## src/rtl/gpio_in_debounce.sv

```systemverilog
// gpio_in_debounce: pad synchroniser + per-bit debounce filter feeding CoreGPIO GPIO_IN.
// Define GPIO_DEBOUNCE_EDGE_EN to build the registered RISE/FALL pulse outputs.
module gpio_in_debounce_bit #(
    parameter int   SYNC_STAGES     = 2,
    parameter int   CNT_WIDTH       = 16,
    parameter int   DEBOUNCE_CYCLES = 50000,
    parameter logic RESET_BIT       = 1'b0
) (
    input  logic SYSCLK_apb,
    input  logic PRESETN,
    input  logic pad,
    input  logic bypass,
    output logic db,
    output logic rise,
    output logic fall
);
    typedef enum logic {STABLE, COUNTING} state_t;

    logic [SYNC_STAGES-1:0] sync_q;
    logic [CNT_WIDTH-1:0]   cnt;
    state_t                 state;
    logic                   sync;
    logic                   mismatch;
    logic                   take;

    assign sync     = sync_q[SYNC_STAGES-1];
    assign mismatch = sync ^ db;
    // Terminal count wins over increment, so the counter can never wrap.
    assign take     = bypass | (mismatch & (cnt == CNT_WIDTH'(DEBOUNCE_CYCLES - 1)));

    always_ff @(posedge SYSCLK_apb or negedge PRESETN) begin
        if (!PRESETN) sync_q <= {SYNC_STAGES{RESET_BIT}};
        else          sync_q <= {sync_q[SYNC_STAGES-2:0], pad};
    end

    always_ff @(posedge SYSCLK_apb or negedge PRESETN) begin
        if (!PRESETN) begin
            state <= STABLE;
            cnt   <= '0;
            db    <= RESET_BIT;
        end else if (take) begin
            state <= STABLE;
            cnt   <= '0;
            db    <= sync;
        end else begin
            case (state)
                STABLE: begin
                    if (mismatch) begin
                        state <= COUNTING;
                        cnt   <= CNT_WIDTH'(1);
                    end
                end
                COUNTING: begin
                    if (mismatch) begin
                        cnt <= cnt + CNT_WIDTH'(1);
                    end else begin
                        state <= STABLE;
                        cnt   <= '0;
                    end
                end
            endcase
        end
    end

`ifdef GPIO_DEBOUNCE_EDGE_EN
    // Pulses are registered alongside db so they line up with the level change.
    always_ff @(posedge SYSCLK_apb or negedge PRESETN) begin
        if (!PRESETN) begin
            rise <= 1'b0;
            fall <= 1'b0;
        end else begin
            rise <= take &  sync & ~db;
            fall <= take & ~sync &  db;
        end
    end
`else
    assign rise = 1'b0;
    assign fall = 1'b0;
`endif
endmodule

module gpio_in_debounce #(
    parameter int                IO_NUM          = 8,
    parameter int                SYNC_STAGES     = 2,
    parameter int                CNT_WIDTH       = 16,
    parameter int                DEBOUNCE_CYCLES = 50000,
    parameter logic [IO_NUM-1:0] RESET_VAL       = '0
) (
    input  logic              SYSCLK_apb,
    input  logic              PRESETN,
    input  logic [IO_NUM-1:0] PAD_IN,
    input  logic              BYPASS,
    output logic [IO_NUM-1:0] GPIO_IN_DB,
    output logic [IO_NUM-1:0] RISE,
    output logic [IO_NUM-1:0] FALL
);
    generate
        if (IO_NUM < 1 || IO_NUM > 32) begin : g_bad_io_num
            $error("gpio_in_debounce: IO_NUM must be 1..32");
        end
        if (SYNC_STAGES < 2 || SYNC_STAGES > 4) begin : g_bad_sync
            $error("gpio_in_debounce: SYNC_STAGES must be 2..4");
        end
        if (longint'(DEBOUNCE_CYCLES) < longint'(1) ||
            longint'(DEBOUNCE_CYCLES) > ((longint'(1) << CNT_WIDTH) - longint'(1))) begin : g_bad_cycles
            $error("gpio_in_debounce: DEBOUNCE_CYCLES out of range for CNT_WIDTH");
        end
    endgenerate

    for (genvar i = 0; i < IO_NUM; i++) begin : g_bit
        gpio_in_debounce_bit #(
            .SYNC_STAGES    (SYNC_STAGES),
            .CNT_WIDTH      (CNT_WIDTH),
            .DEBOUNCE_CYCLES(DEBOUNCE_CYCLES),
            .RESET_BIT      (RESET_VAL[i])
        ) u_bit (
            .SYSCLK_apb(SYSCLK_apb),
            .PRESETN   (PRESETN),
            .pad       (PAD_IN[i]),
            .bypass    (BYPASS),
            .db        (GPIO_IN_DB[i]),
            .rise      (RISE[i]),
            .fall      (FALL[i])
        );
    end
endmodule

```

## config.mk

```make
export PLATFORM = ihp-sg13g2
export DESIGN_NAME = gpio_in_debounce
export DESIGN_NICKNAME = d
export VERILOG_FILES = /design/src/rtl/gpio_in_debounce.sv
export SDC_FILE = /design/constraint.sdc
export NUM_CORES = 1
export LEC_CHECK = 0
export BUFFER_PORTS_ARGS = -buffer_cell sg13g2_buf_2
export CAP_MARGIN = 15
export CORE_ASPECT_RATIO = 1.4
export CORE_UTILIZATION = 62
export DETAILED_ROUTE_END_ITERATION = 12
export HOLD_SLACK_MARGIN = 0.05
export PLACE_DENSITY_LB_ADDON = 0.15
export SLEW_MARGIN = 10
export SYNTH_ARGS = -nofsm -noshare
export SYNTH_HDL_FRONTEND = slang
export SYNTH_SLANG_ARGS = --single-unit
```

## constraint.sdc

```tcl
create_clock -name SYSCLK_apb -period 1.7 [get_ports SYSCLK_apb]
set_clock_uncertainty 0.15 [all_clocks]
set_input_delay 0.255 -clock SYSCLK_apb [delete_from_list [all_inputs] [get_ports SYSCLK_apb]]
set_output_delay 0.255 -clock SYSCLK_apb [all_outputs]
set_load 0.01 [all_outputs]
```

After elaboration in Yosys (flattened, before gate mapping) --
Index checks and enable logic that the tools add are counted. W data, S select, Z words.
Word-level totals: flip-flop bits (word level) 160, bits in latches 0, RAM bits 0, memory bits (read-only) 0, input bits 11, logic and storage cells 136, memories 0
Operators by class: add/sub/neg operators 8, $mul 0, div/mod/pow operators 0, $lt $le $gt $ge 0, eq/ne operators 16, shift operators 0, muxes and demuxes 48, bitwise operators 32, reduce and logical (&&, ||, !) cells 0
Operators by type and width (number):
- $mux W16 | 24
- $pmux W16 S2 | 8
- $add A16 B1 Y16 const B | 8
- $eq A16 B16 Y1 const B | 8
- $ne A3 B1 Y1 const B | 8
- $mux W1 | 16
- $and A1 B1 Y1 | 8
- $not A1 Y1 | 8
- $or A1 B1 Y1 | 8
- $xor A1 B1 Y1 | 8

Depth between registers and ports, before layout --
depth after elaboration 4, depth in mapped cells 9, depth with buffers taken out 5

By module --
Synthesis repeated with hierarchy kept, for this count alone.
Second synthesis, totals: cell total of the unflattened synthesis 808, area, all modules 14689.1 um^2
By module, submodules not included:
- gpio_in_debounce_bit | times used 8, cells an instance 101, area an instance 1836.1 um^2, seq. area each 979.8 um^2

Worst setup path before layout --
Ideal clock, no wire load.
path type flip-flop to flip-flop, start reg g_bit[3].u_bit.cnt[0], end reg g_bit[3].u_bit.cnt[7], setup time 119 ps, data arrival time 1123 ps, data required time 1431 ps, slack 308 ps, stages on the path, launching flop included 10, buffers on the path 4, clock period less this slack 1392 ps, cells stage by stage dfrbpq_1 > buf_4 > nand4_1 > buf_4 > nor4_2 > a21o_1 > buf_4 > buf_8 > nor4_2 > a21o_1
On the way: cells in the longest elaborated chain, start to end 4
RTL lines:
- start: declaration | RTL line 20 | logic [CNT_WIDTH-1:0] cnt;
- start signal: assignment | RTL line 55 | cnt <= cnt + CNT_WIDTH'(1);
- $add A16 B1 Y16 / $eq A16 B16 Y1 (equally long branches) | RTL line 55, 29
- $mux W16 / $and A1 B1 Y1 (equally long branches) | RTL line 54, 29
- $pmux W16 S2 / $or A1 B1 Y1 (equally long branches) | RTL line 46, 29
- $mux W16 / $ne A3 B1 Y1 (equally long branches)
Several ways; a longest one is shown, not always the timed one. A chain may end at the register's enable or synchronous reset.

Worst setup path after layout --
start reg g_bit[1].u_bit.cnt[3], end reg g_bit[1].u_bit.cnt[12]
On the way: cells in the longest elaborated chain, start to end 4
RTL lines (RTL line):
- start: declaration | 20
- start signal: assignment | 55
- $add A16 B1 Y16 / $eq A16 B16 Y1 (equally long branches) | 55, 29
- $mux W16 / $and A1 B1 Y1 (equally long branches) | 54, 29
- $pmux W16 S2 / $or A1 B1 Y1 (equally long branches) | 46, 29
- $mux W16 / $ne A3 B1 Y1 (equally long branches)
Several ways; a longest one is shown, not always the timed one.

==> impl_metrics.json <==
{
  "cts.sinks": 160,
  "yosys_most_used_dff": "dfrbpq_1",
  "tns_ns": 0,
  "yosys_warnings": 1,
  "worstSetupEndpoint": "g_bit[1].u_bit.cnt[12]$_DFFE_PN0P_",
  "tightest_slew_ns": 0.360,
  "r2r_cells": 6,
  "crit_type": "reg -> reg",
  "status": "finished, violations left",
  "most-common-layout-cells": "dfrbpq_1, o21ai_1, buf_1, nand3_1, nand2_1",
  "gr-usage-all-layers_pct": 9.09,
  "grt_pass1_wl_mm": 42.4,
  "multiInputGateArea_um2": 6850,
  "rsz0062_at_grt": "no",
  "synthSimpleGateAreaFrac_pct": 25.2,
  "synth_seq_cells": 160,
  "cp_top_family": "simple AND/OR/NAND/NOR gates",
  "hpwl_mm": 18.3,
  "critical-path-slowest-cell": "nor4_1",
  "end_kind": "flop",
  "r2r_end": "g_bit[1].u_bit.cnt[12]$_DFFE_PN0P_",
  "core_um2": 25100,
  "ff_latch_area_um2": 7840,
  "postRouteAntennaNets": 0,
  "drtIter0Drc": 511,
  "path_clk_slew_ns": 0.03,
  "cts-buffers-inserted": 49,
  "globalRoute.totalOverflow": 0,
  "p_leak_nw": 575,
  "cts_tree": "done",
  "drv_cap": 0,
  "max_slew_margin_pct": 85.7,
  "io_pins": 35,
  "dp_slack_ns": 0.120,
  "dpl_cell_area_um2": 15900,
  "cts.repair.resized": 0,
  "synth_xor_area_share_pct": 4.08,
  "first_global_vias": 7061,
  "fin_area_um2": 17700,
  "cp_cell_sequence": "nand4_1 -> buf_1 -> nor4_1 -> nand2_1 -> a21oi_1 -> o21ai_1",
  "ir_worst_vdd_mv": 6.64,
  "grt_max_degree": 17,
  "rows": 49,
  "layout_commonest_cell": "dfrbpq_1",
  "final.fill_count": 1122,
  "crit_cells": 6,
  "synth.area.mux_share_pct": 1.47,
  "r2r_start": "g_bit[1].u_bit.cnt[3]$_DFFE_PN0P_",
  "syn-mean-instance-area_um2": 16.1,
  "netlist_area_um2": 16000,
  "globalplace.congestion": 0.494,
  "synth_compound_area_share_pct": 12.0,
  "cp-start-kind": "flop",
  "synth_comb_area_leader": "simple AND/OR/NAND/NOR gates",
  "worst-path-buf-inv": 1,
  "cp-startpoint": "g_bit[1].u_bit.cnt[3]$_DFFE_PN0P_",
  "drt_first_pass_iters": 5,
  "metal3_length_mm": 9.61,
  "antennaDiodeCount": 0,
  "antenna_found_initial": 0,
  "num_vias": 7209,
  "drv_slew": 0,
  "fin_crit_ns": 1.60,
  "cts_root_buf": "buf_8",
  "routed_wl_mm": 25.4,
  "p_per_area_nw_per_um2": 553,
  "die_area_um2": 38500,
  "critical_path_required_ns": 1.79,
  "fin_crit_sh_pct": 94.1,
  "area_growth_pct": 10.5,
  "hold_path.class": "reg -> reg",
  "drv_fanout": 1,
  "hold_viol": 0,
  "tapCellCount": 0,
  "yosysSeqAreaShare_pct": 48.9,
  "io_buffers": 18,
  "wl_per_cell_um": 23.7,
  "finalWorstSetupSlack_ns": 0.101,
  "wl_metal2_mm": 14.6,
  "critPathMaxFanout": 5,
  "wl_metal4_mm": 1.08,
  "clockBufferDepth": 3,
  "clock_latency_ns": 0.37,
  "synthCells": 994,
  "die_w_um": 171,
  "start_util_pct": 63.9,
  "violations": "fanout limit",
  "max_freq_mhz": 625,
  "drive_above_1_share_pct": 9.45,
  "cp_data_arrival_time_ns": 1.69,
  "nNetsFinal": 1082,
  "drt-vias-per-instance": 6.74,
  "setup_viol": 0,
  "ctsHtreeMaxLevel": 5,
  "die_h_um": 225,
  "max_stage_delay_ns": 0.32,
  "rrSetupSlack_ns": 0.10,
  "drc_errors": 0,
  "synth_cell_type_count": 34
}
-- how the worst min path moves through the flow --
stage                                                  start                                 end  slack, ns  cells past startpoint
after floorplan           g_bit[0].u_bit.sync_q[0]$_DFF_PN0_  g_bit[0].u_bit.sync_q[1]$_DFF_PN0_       0.03                      0
after global placement    g_bit[3].u_bit.sync_q[0]$_DFF_PN0_  g_bit[3].u_bit.sync_q[1]$_DFF_PN0_       0.03                      0
after detailed placement  g_bit[6].u_bit.sync_q[0]$_DFF_PN0_  g_bit[6].u_bit.sync_q[1]$_DFF_PN0_       0.04                      0
after CTS                 g_bit[4].u_bit.sync_q[0]$_DFF_PN0_  g_bit[4].u_bit.sync_q[1]$_DFF_PN0_       0.05                      0
after global routing      g_bit[4].u_bit.sync_q[0]$_DFF_PN0_  g_bit[4].u_bit.sync_q[1]$_DFF_PN0_       0.06                      0
final                     g_bit[4].u_bit.sync_q[0]$_DFF_PN0_  g_bit[4].u_bit.sync_q[1]$_DFF_PN0_       0.05                      0
-- final cells by class --
type | instances | area share (%)
Timing Repair Buffer | 122 | 6.43
Inverter | 48 | 1.48
Tie cell | 16 | 0.656
Sequential cell | 160 | 44.3
Clock buffer | 49 | 8.50
Multi-Input combinational cell | 674 | 38.7
-- Yosys cell counts (all sizes together), types with 4 or more instances --
cell type	number	area, um^2
a21o	26	330
a21oi	72	680
a22oi	12	130
and2	24	218
and4	13	189
buf	111	1060
dfrbpq	160	7840
inv	48	261
mux2	13	236
nand2	68	494
nand2b	17	154
nand3	71	644
nand3b	14	178
nand4	47	512
nor2	59	432
nor2b	28	254
nor3	35	368
nor4	27	370
o21ai	82	744
or2	5	45.4
or3	6	76.2
or4	4	58.1
xnor2	17	247
xor2	28	406
-- registers in the layout (all words and copies together) (netlist names) --
signal	count
g_bit.u_bit.cnt	128
g_bit.u_bit.db	8
g_bit.u_bit.sync_q	16
g_bit.u_bit.state	8
-- kinds of logic (layout without fill, tap and decap cells) --
group / after synthesis / count (layout)
mux: 13 / 13
simple gates: 421 / 421
buf+inv: 159 / 219
other cells: 1 / 16
xor+xnor: 45 / 45
flops: 160 / 160
compound gates: 195 / 195
-- metal layers --
metal	up-vias	share of wire (%)	track usage, %
Metal5	-	0.039	0
Metal4	4	4.3	0.115
Metal3	227	38	12.2
Metal2	3289	58	25.3
Metal1	3689	-	-
-- metrics by stage --
stage	power [mW]	util [%]	hold WS [ns]	std cells
3_3_place_gp	5.77	63.5	0.0343	1002
5_1_grt	10.1	70.6	0.0590	1069
6_report	9.79	70.6	0.0457	1069
4_1_cts	9.83	70.5	0.0505	1066
3_5_place_dp	5.80	63.5	0.0357	1002
2_1_floorplan	5.69	-	0.0336	1009
-- where the power goes --
part           internal (mW)  total, mW  switching [mW]
clock network           2.79       4.00            1.21
registers               5.22       5.29          0.0764
logic                  0.191      0.500           0.309
total                   8.19       9.79            1.60
-- worst register-to-register path: stages (launching register included) --
cell and delay [ns]:
dfrbpq_1 0.22, nand4_1 0.30, buf_1 0.15, nor4_1 0.32, nand2_1 0.14, a21oi_1 0.12, o21ai_1 0.08
-- what timing repair did --
item,4_1_cts,5_1_grt
hold endpoints to repair,16,0
setup buffers,0,3
hold buffers,15,0
setup endpoints to repair,0,4
(Power assumes the default switching activity.)
